File: config.mk
export PLATFORM = asap7
export DESIGN_NAME = fetch_unit
export DESIGN_NICKNAME = d
export VERILOG_FILES = /design/src/rtl/fetch_unit_pkg.sv /design/src/rtl/fetch_unit.sv
export SDC_FILE = /design/constraint.sdc
export NUM_CORES = 1
export LEC_CHECK = 0
export BUFFER_PORTS_ARGS = -buffer_cell BUFx2_ASAP7_75t_R
export CAP_MARGIN = 0
export CORE_MARGIN = 0.75
export CORE_UTILIZATION = 36
export CORNER = BC
export DETAILED_ROUTE_END_ITERATION = 8
export PLACE_DENSITY = 0.66
export SETUP_SLACK_MARGIN = 15.0
export SYNTH_ARGS = -nofsm -noshare
export SYNTH_HDL_FRONTEND = slang
export SYNTH_SLANG_ARGS = --single-unit
File: constraint.sdc
# times in ps, capacitances in fF
create_clock -name clk -period 450 [get_ports clk]
set_clock_uncertainty 10 [all_clocks]
set_input_delay 45 -clock clk [delete_from_list [all_inputs] [get_ports clk]]
set_output_delay 45 -clock clk [all_outputs]
set_load 5 [all_outputs]
File: src/rtl/fetch_unit_pkg.sv
// Shared definitions for the instruction-fetch stage: word width, state encoding and
// default reset/interrupt vectors and the memory fill word that halts fetching.
package fetch_unit_pkg;

   localparam int unsigned WORD_W = 16;

   typedef logic [WORD_W-1:0] word_t;

   localparam word_t DEF_RESET_VEC = 16'h0001;
   localparam word_t DEF_IRQ_VEC   = 16'h0000;
   localparam word_t DEF_HALT_WORD = 16'hFFFF;

   localparam logic [1:0] S_BOOT = 2'd0;
   localparam logic [1:0] S_RUN  = 2'd1;
   localparam logic [1:0] S_HALT = 2'd2;

endpackage

File: src/rtl/fetch_unit.sv
// Instruction-fetch stage: owns the PC, pairs each memory word with its address, handles
// stall/redirect/halt. Interrupt entry and IRET are present only when FETCH_IRQ_EN is defined.
module fetch_unit
   import fetch_unit_pkg::*;
#(
   parameter word_t RESET_VEC = DEF_RESET_VEC,
   parameter word_t IRQ_VEC   = DEF_IRQ_VEC,
   parameter word_t HALT_WORD = DEF_HALT_WORD
) (
   input  logic        clk,
   input  logic        rst_n,
   output logic [15:0] PC,
   input  logic [15:0] INSTR,
   output logic [15:0] IF_INSTR,
   output logic [15:0] IF_PC,
   output logic        IF_VALID,
   input  logic        STALL,
   input  logic        BR_TAKEN,
   input  logic [15:0] BR_TARGET,
   input  logic        IRQ,
   input  logic        IRET,
   output logic        IRQ_ACK,
   output logic        HALTED
);

   logic [1:0]  state_q, state_d;
   logic [15:0] pc_q;
   logic        valid_q, valid_d;
   logic        halted_q, halted_d;
   logic        irq_ack_q, irq_ack_d;
   logic        irq_take;
   logic        halt_irq;
   logic        iret_take;
   logic [15:0] epc;
   logic        is_halt;

`ifdef FETCH_IRQ_EN
   logic [15:0] epc_q, epc_d;
   logic        mask_q, mask_d;

   assign irq_take  = IRQ & ~mask_q & ~STALL & ~BR_TAKEN & ~IRET & valid_q & (state_q == S_RUN);
   assign halt_irq  = IRQ & ~mask_q & ~BR_TAKEN & (state_q == S_HALT);
   assign iret_take = IRET & ~BR_TAKEN & (state_q == S_RUN);
   assign epc       = epc_q;

   // The killed instruction's address is saved so IRET replays it.
   always_comb begin
      epc_d  = epc_q;
      mask_d = mask_q;
      if (irq_take || halt_irq) begin
         epc_d  = pc_q;
         mask_d = 1'b1;
      end else if (iret_take) begin
         mask_d = 1'b0;
      end
   end

   always_ff @(posedge clk or negedge rst_n) begin
      if (!rst_n) begin
         epc_q  <= 16'h0000;
         mask_q <= 1'b0;
      end else begin
         epc_q  <= epc_d;
         mask_q <= mask_d;
      end
   end
`else
   logic [1:0] unused_irq;

   assign unused_irq = {IRQ, IRET};
   assign irq_take   = 1'b0;
   assign halt_irq   = 1'b0;
   assign iret_take  = 1'b0;
   assign epc        = 16'h0000;
`endif

   assign is_halt = valid_q & (INSTR == HALT_WORD);

   always_comb begin
      PC = RESET_VEC;
      unique case (state_q)
         S_RUN: begin
            if (BR_TAKEN)       PC = BR_TARGET;
            else if (iret_take) PC = epc;
            else if (irq_take)  PC = IRQ_VEC;
            else if (STALL)     PC = pc_q;
            else                PC = pc_q + 16'd1;
         end
         // A resuming redirect fetches its target in the exit cycle.
         S_HALT: begin
            if (BR_TAKEN)      PC = BR_TARGET;
            else if (halt_irq) PC = IRQ_VEC;
            else               PC = pc_q;
         end
         default: PC = RESET_VEC;
      endcase
   end

   always_comb begin
      state_d   = state_q;
      valid_d   = valid_q;
      halted_d  = halted_q;
      irq_ack_d = irq_take | halt_irq;
      unique case (state_q)
         S_BOOT: begin
            state_d = S_RUN;
            valid_d = 1'b1;
         end
         S_RUN: begin
            if (is_halt && !BR_TAKEN && !iret_take && !irq_take) begin
               state_d  = S_HALT;
               halted_d = 1'b1;
            end
         end
         S_HALT: begin
            if (BR_TAKEN || halt_irq) begin
               state_d  = S_RUN;
               halted_d = 1'b0;
            end
         end
         default: state_d = S_BOOT;
      endcase
   end

   always_ff @(posedge clk or negedge rst_n) begin
      if (!rst_n) begin
         state_q   <= S_BOOT;
         pc_q      <= RESET_VEC;
         valid_q   <= 1'b0;
         halted_q  <= 1'b0;
         irq_ack_q <= 1'b0;
      end else begin
         state_q   <= state_d;
         pc_q      <= PC;
         valid_q   <= valid_d;
         halted_q  <= halted_d;
         irq_ack_q <= irq_ack_d;
      end
   end

   assign IF_INSTR = INSTR;
   assign IF_PC    = pc_q;
   assign IF_VALID = valid_q & (state_q == S_RUN) & ~is_halt & ~BR_TAKEN & ~iret_take
                     & ~irq_take;
   assign IRQ_ACK  = irq_ack_q;
   assign HALTED   = halted_q;

endmodule

==> metrics.log, run 1 <==
[metrics] run status: completed
[metrics] final layout net count: approximately 300
[metrics] ANT nets after route: 0
[metrics] final hold violations: 0
[metrics] destination of the worst register-to-register timing path: IF_PC[15]
[metrics] Flop pwr share: 37.1%
[metrics] top layer reached by signal wires: M5
[metrics] number of port buffers: 85
[metrics] post-synthesis area per instance: 0.123 um^2
[metrics] share of power burned in the clock network: between 10% and 20%
[metrics] via total after detailed routing: about 2,000
[metrics] maximum frequency from static timing analysis: around 3100 MHz
[metrics] cell family contributing the most delay on the critical path: simple AND/OR/NAND/NOR gates
[metrics] Final Worst Setup Slack: 123 ps
[metrics] launching point of the worst reg2reg path: IF_PC[1]
[metrics] Final Max Tran Viols: 0
[metrics] drc violations: 0
[metrics] power consumption: ~0.00018 W
[metrics] CTS Buf Count: 3
[metrics] Starting Density: 37.5%
[metrics] proportion of synthesized flip-flops having asynchronous set or reset: 100%
[metrics] accumulated negative setup slack: 0 ps
[metrics] placement-stage worst setup slack: 130 ps
[metrics] total number of clock tree sinks: 20
[metrics] width of the die: 9.36 um
[metrics] Critical Path End Type: output port
[metrics] area share of the largest cell type after synthesis: 34.1%
[metrics] total routed wire length on the M2 layer: 208 um
[metrics] most common library cells after synthesis: BUFx2, INVx1, DFFASRHQNx1
[metrics] maximum level of the CTS H-tree: 1
[metrics] slew at the pin closest to its max-slew limit: approximately 85 ps
[metrics] Antenna diodes: 0
[metrics] clock edge transition at the registers on the reported setup and hold paths: 26 ps
[metrics] layout cell share with drive strength beyond 1: 47.5%
[metrics] number of top-level pins: 89
[metrics] Tcrit/Tclk final: about 73%
[metrics] count of distinct cell types in the synthesized netlist: 29
[metrics] depth of the worst register-to-register path: 5
[metrics] number of design-rule violations left by the first detailed-router iteration: 34
[metrics] number of hold buffers added after CTS: 0
[metrics] Area growth, synth to finish: 31.1%
[metrics] most frequently used flop master after synthesis: DFFASRHQNx1
[metrics] drt first pass iters: 3
[metrics] final weighted congestion of routability-driven global placement: around 0.53
[metrics] count of endpoints failing setup in the final report: 0
[metrics] Worst Path Buf+Inv: 1
[metrics] sequential element share of the synthesized area: 34.1%
[metrics] Setup crit end: PC[15]
[metrics] post-synthesis cell area: 22.2 um^2
[metrics] floorplan die area: a little under 90 um^2
[metrics] slowest library cell on the worst path: DFFASRHQNx1
[metrics] vertical die dimension: between 9 and 10 um
[metrics] crit path max fanout: 7
[metrics] CORE AREA: between 50 and 60 um^2
[metrics] Startpoint Class: register
[metrics] count of warnings emitted by yosys: 1
[metrics] peak ir drop on the vdd network: 1.12 mV
[metrics] All-Layer GR Usage: 7.76%
[metrics] gate count after technology mapping: 180
[metrics] post-layout minimum cycle time: ~330 ps
[metrics] dpl hpwl: around 420 um
[metrics] category of the most critical setup path: register to output port
[metrics] source-to-sink clock delay at the later pin of the worst-skew pair: about 34 ps
[metrics] Req. time, crit path: about 400 ps
[metrics] relative slew slack: 73.3%
[metrics] average detailed-routed wire length per instance: about 1.7 um
[metrics] clock tree buffer depth: 2
[metrics] worst path arrival time: 272 ps
[metrics] count of instances resized after the clock tree is built: 0
[metrics] post-synthesis cell type with the largest combined area: DFFASRHQNx1
[metrics] most common cell in the synthesized netlist: BUFx2
[metrics] part of the total power dissipated in combinational logic: 46.1%
[metrics] crit-path max cell delay: 63 ps
[metrics] setup repair after global routing missed its margin: false
[metrics] mean number of vias per cell: 6.28
[metrics] routed length on M3: 242 um
[metrics] Switching Fraction: 42.1%
[metrics] global-route wire length before repair: 871 um
[metrics] CTS root buf: BUFx2
[metrics] ordered cell list for the critical path: OR5x1 -> OR3x2 -> OR3x1 -> XNOR2x1 -> AO221x2 -> BUFx2
[metrics] GRT Residual Overflow: 0
[metrics] worst reg-to-reg setup slack: 221 ps
[metrics] number of violations of the max-capacitance limit: 0
[metrics] total M4 wirelength after detailed routing: 78 um
[metrics] buffer count from post-CTS setup fixing: 0
[metrics] cell types with the largest area share after synthesis: DFFASRHQNx1, BUFx2, AO21x1
[metrics] detailed-route wire length: 549 um
[metrics] power density over the cells: 6090 nW/um^2
[metrics] type of the most critical hold path: primary input to async pin
[metrics] CTS tree: built
[metrics] net switching power: ~0.000075 W
[metrics] flop and latch count out of synthesis: 20
[metrics] row count: 28
[metrics] number of global-route vias before repair: around 1,900
[metrics] pin count of the biggest net entering global routing: 27
[metrics] leakage power: roughly 15 nW
[metrics] startpoint of the worst setup timing path: IF_PC[1]
[metrics] cell internal pwr: 0.000103 W
[metrics] instance count on the critical path: 6
power by group through the flow:
| stage | registers, W | logic [W] | clock network, W |
|---|---|---|---|
| 6_report | 0.0000657 | 0.0000817 | 0.0000298 |
| 4_1_cts | 0.0000657 | 0.0000822 | 0.0000308 |
| 3_3_place_gp | 0.0000673 | 0.0000818 | 0 |
| 3_5_place_dp | 0.0000674 | 0.0000819 | 0 |
| 2_1_floorplan | 0.0000656 | 0.0000608 | 0 |
| 5_1_grt | 0.0000662 | 0.0000850 | 0.0000329 |
state kept, by name (all words and copies together), names as in the netlist:
name / cells
state_q: 2
valid_q: 1
HALTED: 1
IF_PC: 16
routing by layer:
layer	vias to the layer above	GRT usage, %
M2	1049	17.1
M4	30	3.94
M5	0	2.36
M6	0	0
M1	750	-
M3	162	14.5
M7	-	0
kinds of logic (layout without fill, tap and decap cells):
kind of cell    after synthesis  after routing  synth area share (%)
other cells                   2             21                 0.394
xor+xnor                     10             10                  7.35
buf+inv                      47            109                  13.0
simple gates                 52             52                  21.3
flops                        20             20                  34.1
compound gates               49             49                  23.8
cells in the final DEF (no fill, tap or decap), drive strengths merged:
cell type and instances:
DFFASRHQN 20, AND4 3, OA21 6, NAND2 3, AOI21 4, OR5 2, AND2 10, AO21 19
AND3 8, NOR2 8, TIEHI 20, OAI21 2, XNOR2 10, INV 21, AO33 2, OR3 11
TIELO 1, AO32 5, OR4 3, OR2 3, AND5 1, AO22 2, OA211 5, BUF 88
AO221 4
cell type report:
type                            instances  area (um^2)
Fill cell                             349         30.1
Multi-Input combinational cell        111         11.7
Sequential cell                        20         7.58
Timing Repair Buffer                   85         6.20
Tap cell                               56         1.63
Inverter                               21        0.919
Tie cell                               21        0.919
Clock buffer                            3        0.219
worst min-delay path by stage:
stage | end
after floorplan | IF_PC[0]
after global placement | HALTED
after detailed placement | HALTED
after CTS | IF_PC[13]
after global routing | IF_PC[11]
final | IF_PC[13]
per-stage QoR:
step	area [um^2]	hold WS, ps	instances	util, %
3_5_place_dp	28.9	32.5	314	48.8
5_1_grt	29.1	5.74	317	49.2
2_1_floorplan	23.1	9.21	199	-
4_1_cts	29.1	6.74	317	49.2
3_3_place_gp	28.9	32.0	314	48.8
6_report	29.1	6.50	317	49.2
Note: power is estimated with default switching activity, not from simulation.
==> run 2, diff against run 1 <==
- PLACE_DENSITY: 0.66 -> 0.68
- clock period: 450 -> 280 ps (I/O delays scaled with it)
==> metrics.log, run 2 (synthesis results as in run 1) <==
[metrics] leakage power: 17.9 nW (was 14.5 nW)
[metrics] most used cells in the layout excluding fill and tap cells: BUFx2, BUFx3, DFFASRHQNx1, TIEHIx1, INVx1 (was BUFx2, INVx1, DFFASRHQNx1, TIEHIx1, AO21x1)
[metrics] power consumption: 0.000319 W (was 0.000177 W)
[metrics] dpl hpwl: 433 um (was 422 um)
[metrics] total M4 wirelength after detailed routing: 62 um (was 78 um)
[metrics] drt first pass iters: 2 (was 3)
[metrics] worst hold path startpoint: BR_TARGET[1]
[metrics] most common cell after layout, fill and taps aside: BUFx2 (unchanged)
[metrics] fraction of the core area covered by cells at the end of the flow: 54.3% (was 49.2%)
[metrics] total routed wire length on the M2 layer: 216 um (was 208 um)
[metrics] maximum level of the CTS H-tree: 1 (unchanged)
[metrics] number of top-level pins: 89 (unchanged)
[metrics] source-to-sink clock delay at the later pin of the worst-skew pair: 35 ps (was 34 ps)
[metrics] accumulated negative setup slack: -0.328 ps (was 0 ps)
[metrics] GRT Residual Overflow: 0 (unchanged)
[metrics] relative slew slack: 79.1% (was 73.3%)
[metrics] post-layout minimum cycle time: 280 ps
[metrics] final layout net count: 329 (was 301)
[metrics] drc violations: 0 (unchanged)
[metrics] CTS tree: built (unchanged)
[metrics] Tcrit/Tclk final: 100%
[metrics] final weighted congestion of routability-driven global placement: 0.539 (was 0.535)
[metrics] Starting Density: 37.5% (unchanged)
[metrics] number of port buffers: 85 (unchanged)
[metrics] peak ir drop on the vdd network: 1.86 mV (was 1.12 mV)
[metrics] placement-stage worst setup slack: 25.4 ps (was 130 ps)
[metrics] launching point of the worst reg2reg path: IF_PC[2] (was IF_PC[1])
[metrics] number of violations of the max-capacitance limit: 0 (unchanged)
[metrics] routed length on M3: 267 um (was 242 um)
[metrics] power density over the cells: 9930 nW/um^2 (was 6090 nW/um^2)
[metrics] maximum frequency from static timing analysis: 3570 MHz
[metrics] Area growth, synth to finish: 44.8% (was 31.1%)
[metrics] average detailed-routed wire length per instance: 1.64 um (was 1.73 um)
[metrics] clock tree buffer depth: 2 (unchanged)
[metrics] setup repair after global routing missed its margin: true (was false)
[metrics] number of design-rule violations left by the first detailed-router iteration: 21 (was 34)
[metrics] destination of the worst register-to-register timing path: IF_PC[12] (was IF_PC[15])
[metrics] floorplan die area: 87.5 um^2 (unchanged)
[metrics] Startpoint Class: register (unchanged)
[metrics] All-Layer GR Usage: 8.07% (was 7.76%)
[metrics] count of endpoints failing setup in the final report: 1 (was 0)
[metrics] ANT nets after route: 0 (unchanged)
[metrics] row count: 28 (unchanged)
[metrics] hold path depth: 3
[metrics] Final Max Tran Viols: 0 (unchanged)
[metrics] final hold violations: 0 (unchanged)
[metrics] clock edge transition at the registers on the reported setup and hold paths: 27 ps (was 26 ps)
[metrics] via total after detailed routing: 2,066 (was 1,991)
[metrics] type of the most critical hold path: primary input to register (was primary input to async pin)
[metrics] CTS root buf: BUFx2 (unchanged)
[metrics] vertical die dimension: 9.36 um (unchanged)
[metrics] pin count of the biggest net entering global routing: 20 (was 27)
[metrics] global-route wire length before repair: 908 um (was 871 um)
[metrics] CORE AREA: 59.2 um^2 (unchanged)
[metrics] crit path max fanout: 5 (was 7)
[metrics] run status: finished, violations left (was completed)
[metrics] layout cell share with drive strength beyond 1: 53.4% (was 47.5%)
[metrics] Antenna diodes: 0 (unchanged)
[metrics] category of the most critical setup path: register to output port (unchanged)
[metrics] total number of clock tree sinks: 20 (unchanged)
[metrics] violated checks: negative setup slack
[metrics] non-filler instance count after layout: 346 (was 317)
[metrics] worst reg-to-reg setup slack: 59 ps (was 221 ps)
[metrics] worst path arrival time: 242 ps (was 272 ps)
[metrics] flip-flop count of the largest register, all copies and words added: 16 (unchanged)
[metrics] Final Worst Setup Slack: -0.328 ps (was 123 ps)
[metrics] placed cell count: 320 (was 314)
[metrics] slew at the pin closest to its max-slew limit: 66.9 ps (was 85.4 ps)
[metrics] detailed-route wire length: 567 um (was 549 um)
[metrics] Endpoint, Worst Hold: IF_PC[1]
[metrics] Critical Path End Type: output port (unchanged)
[metrics] mean number of vias per cell: 5.97 (was 6.28)
[metrics] width of the die: 9.36 um (unchanged)
[metrics] depth of the worst register-to-register path: 7 (was 5)
[metrics] CTS Buf Count: 3 (unchanged)
[metrics] Req. time, crit path: 242 ps (was 395 ps)
[metrics] number of global-route vias before repair: 2,083 (was 1,941)
-- run 2: cell count changes in the layout (fill, tap and decap cells not counted), sizes merged --
| cell | change |
|---|---|
| BUF | +29 |
-- run 2: what timing repair did --
| action | 4_1_cts | 5_1_grt |
|---|---|---|
| setup buffers | 13 | 5 |
| gates resized for setup | 15 | 5 |
| pin swaps | 8 | 4 |
| setup endpoints to repair | 11 | 13 |
| endpoints found under the hold margin | 21 | 0 |
| hold buffers | 4 | 0 |
-- run 2: layout make-up --
| class | instances | area [um^2] |
|---|---|---|
| fillers | 358 | 27.0 |
| multi-input cells | 111 | 11.8 |
| repair buffers | 113 | 8.91 |
| flip-flops and latches | 20 | 7.58 |
| well taps | 56 | 1.63 |
| inverters | 21 | 0.933 |
| tie cells | 21 | 0.919 |
| clock buffers | 4 | 0.394 |
-- run 2: per-layer routing --
layer	share of wire, %	vias to the layer above	GRT usage, %
M7	0	-	0
M4	11	25	3.28
M3	47	125	16.0
M1	-	808	-
M2	38	1108	17.2
M5	3.7	0	2.85
M6	0	0	0
-- run 2: power by group --
group / internal [W] / switching, W / leakage, nW
sequential: 0.0000943 / 0.00000919 / 2.36
combinational: 0.0000689 / 0.0000809 / 15.3
clock: 0.0000307 / 0.0000354 / 0.283
total: 0.000194 / 0.000126 / 17.9
-- run 2: how the worst max path moves through the flow --
stage	from	to	slack, ps	cells after the start
after floorplan	IF_PC[1]	PC[14]	36	6
after global placement	IF_PC[2]	PC[15]	27	6
after detailed placement	IF_PC[2]	PC[15]	25	6
after CTS	IF_PC[2]	PC[15]	-3	6
after global routing	IF_PC[2]	PC[14]	-8	6
final	IF_PC[2]	PC[15]	-0.3	6
-- run 2: worst max-delay path, stage by stage (launching register included) --
cell and delay, ps:
DFFASRHQNx1 50, OR5x1 36, OR3x2 33, OR3x1 28, XNOR2x1 17, AO221x2 28
BUFx6f 15
-- run 2: stage by stage --
step / instance area, um^2 / hold slack (ps)
4_1_cts: 31.6 / 2.11
2_1_floorplan: 23.1 / -7.79
3_5_place_dp: 29.4 / 29.2
3_3_place_gp: 29.4 / 29.1
5_1_grt: 32.2 / 1.33
6_report: 32.2 / 2.45
==> run 3, diff against run 2 <==
- CORE_MARGIN: 0.75 -> default
- REMOVE_ABC_BUFFERS: default -> 1
- SKIP_LAST_GASP: default -> 1
==> metrics.log, run 3 (synthesis results as in run 1) <==
[metrics] vertical die dimension: 9.86 um (was 9.36 um)
[metrics] ANT nets after route: 0 (unchanged)
[metrics] non-filler instance count after layout: 342 (was 346)
[metrics] placement-stage cell area: 29.4 um^2 (unchanged)
[metrics] average detailed-routed wire length per instance: 1.75 um (was 1.64 um)
[metrics] Setup crit end: PC[15] (unchanged)
[metrics] final layout net count: 325 (was 329)
[metrics] final-layout worst hold slack: 1.99 ps (was 2.45 ps)
[metrics] setup repair after global routing missed its margin: true (unchanged)
[metrics] post-layout minimum cycle time: 280 ps (about the same)
[metrics] Tcrit/Tclk final: 100% (about the same)
[metrics] most common cell after layout, fill and taps aside: BUFx2 (unchanged)
[metrics] Starting Density: 37.5% (unchanged)
[metrics] final hold violations: 0 (unchanged)
[metrics] run status: completed (was finished, violations left)
[metrics] # fillers: 357 (was 358)
[metrics] number of top-level pins: 89 (unchanged)
[metrics] width of the die: 9.86 um (was 9.36 um)
[metrics] CTS Buf Count: 3 (unchanged)
[metrics] row count: 28 (unchanged)
[metrics] relative slew slack: 77.9% (was 79.1%)
[metrics] floorplan die area: 97.1 um^2 (was 87.5 um^2)
[metrics] worst reg-to-reg setup slack: 74 ps (was 59 ps)
[metrics] detailed-route wire length: 598 um (was 567 um)
[metrics] destination of the worst register-to-register timing path: IF_PC[7] (was IF_PC[12])
[metrics] clock tree buffer depth: 2 (unchanged)
[metrics] pin count of the biggest net entering global routing: 21 (was 20)
[metrics] most used cells in the layout excluding fill and tap cells: BUFx2, BUFx3, DFFASRHQNx1, TIEHIx1, INVx1 (unchanged)
[metrics] category of the most critical setup path: register to output port (unchanged)
[metrics] Final Max Tran Viols: 0 (unchanged)
[metrics] CORE AREA: 59.2 um^2 (unchanged)
[metrics] leakage power: 17.7 nW (was 17.9 nW)
[metrics] type of the most critical hold path: primary input to register (unchanged)
[metrics] FF+latch area: 7.58 um^2 (unchanged)
[metrics] power density over the cells: 9990 nW/um^2 (was 9930 nW/um^2)
[metrics] worst path arrival time: 242 ps (about the same)
[metrics] flip-flop count of the largest register, all copies and words added: 16 (unchanged)
[metrics] count of endpoints failing setup in the final report: 0 (was 1)
[metrics] depth of the worst register-to-register path: 6 (was 7)
[metrics] via total after detailed routing: 2,067 (was 2,066)
[metrics] worst hold path startpoint: BR_TARGET[1] (unchanged)
[metrics] Startpoint Class: register (unchanged)
[metrics] launching point of the worst reg2reg path: IF_PC[3] (was IF_PC[2])
[metrics] placed cell count: 320 (unchanged)
[metrics] power consumption: 0.000318 W (was 0.000319 W)
[metrics] Area growth, synth to finish: 43.2% (was 44.8%)
[metrics] CTS root buf: BUFx2 (unchanged)
[metrics] Req. time, crit path: 242 ps (about the same)
[metrics] total number of clock tree sinks: 20 (unchanged)
[metrics] maximum frequency from static timing analysis: 3570 MHz (about the same)
[metrics] final weighted congestion of routability-driven global placement: 0.563 (was 0.539)
[metrics] number of violations of the max-capacitance limit: 0 (unchanged)
[metrics] Antenna diodes: 0 (unchanged)
[metrics] drc violations: 0 (unchanged)
[metrics] peak ir drop on the vdd network: 2.58 mV (was 1.86 mV)
[metrics] number of port buffers: 85 (unchanged)
[metrics] global-route wire length before repair: 925 um (was 908 um)
[metrics] dpl hpwl: 461 um (was 433 um)
[metrics] startpoint of the worst setup timing path: IF_PC[0] (was IF_PC[2])
[metrics] Critical Path End Type: output port (unchanged)
[metrics] mean number of vias per cell: 6.04 (was 5.97)
[metrics] maximum level of the CTS H-tree: 1 (unchanged)
[metrics] source-to-sink clock delay at the later pin of the worst-skew pair: 35 ps (about the same)
[metrics] All-Layer GR Usage: 7.39% (was 8.07%)
[metrics] area of combinational cells with multiple inputs: 11.8 um^2 (unchanged)
[metrics] slew at the pin closest to its max-slew limit: 70.8 ps (was 66.9 ps)
[metrics] final non-filler cell area: 31.8 um^2 (was 32.2 um^2)
[metrics] CTS tree: built (unchanged)
[metrics] number of design-rule violations left by the first detailed-router iteration: 27 (was 21)
[metrics] crit path max fanout: 5 (unchanged)
[metrics] GRT Residual Overflow: 0 (unchanged)
[metrics] layout cell share with drive strength beyond 1: 52.8% (was 53.4%)
[metrics] drt first pass iters: 3 (was 2)
[metrics] clock edge transition at the registers on the reported setup and hold paths: 27 ps (about the same)
[metrics] number of global-route vias before repair: 2,080 (was 2,083)
## run 3: area by class of cell
| class | count | share of cell area [%] |
|---|---|---|
| inverters | 21 | 2.93 |
| tie cells | 21 | 2.89 |
| flip-flops and latches | 20 | 23.8 |
| well taps | 56 | 5.13 |
| repair buffers | 109 | 26.9 |
| multi-input cells | 111 | 37.1 |
| clock buffers | 4 | 1.24 |
## run 3: worst min path at each step
stage                           end  slack, ps  cells after the start
after floorplan            IF_PC[0]         -8                      0
after global placement    IF_PC[10]         29                      1
after detailed placement  IF_PC[11]         29                      1
after CTS                 IF_PC[11]        0.2                      2
after global routing       IF_PC[1]          1                      3
final                      IF_PC[1]          2                      3
## run 3: power by group
group / internal [W] / switching (W)
Sequential: 0.0000943 / 0.00000806
Combinational: 0.0000669 / 0.0000819
Clock: 0.0000307 / 0.0000360
Total: 0.000192 / 0.000126
## run 3: through the flow
stage               utilization [%]  worst slack [ps]  TNS, ps
finish                         53.8            0.0578        0
global route                   53.8             -5.40    -10.4
CTS                            52.9             0.192        0
detailed placement             49.7              27.3        0
global placement               49.7              27.5        0
floorplan                         -              32.0        0
## run 3: worst max-delay path, stage by stage, from the launching register on
cell         delay (ps)
DFFASRHQNx1          46
OR5x1                40
OR3x2                32
OR3x1                28
XNOR2x1              16
AO221x2              28
BUFx6f               15
## run 3: per-layer routing
metal / part of all wire [%] / global-route usage (%) / wire (um) / up-vias
M6: 0 / 0 / 0 / 0
M7: 0 / 0 / 0 / -
M4: 15 / 4.49 / 90 / 31
M5: 4.2 / 2.73 / 25 / 0
M3: 47 / 14.6 / 282 / 160
M1: - / - / - / 800
M2: 33 / 14.3 / 199 / 1076
## run 3: repair_timing
| item | in CTS | in global routing |
|---|---|---|
| pin swaps | 7 | 2 |
| hold endpoints to repair | 20 | 4 |
| setup buffers | 12 | 3 |
| endpoints found under the setup margin | 10 | 12 |
| gates resized for setup | 13 | 7 |
| hold buffers | 2 | 1 |
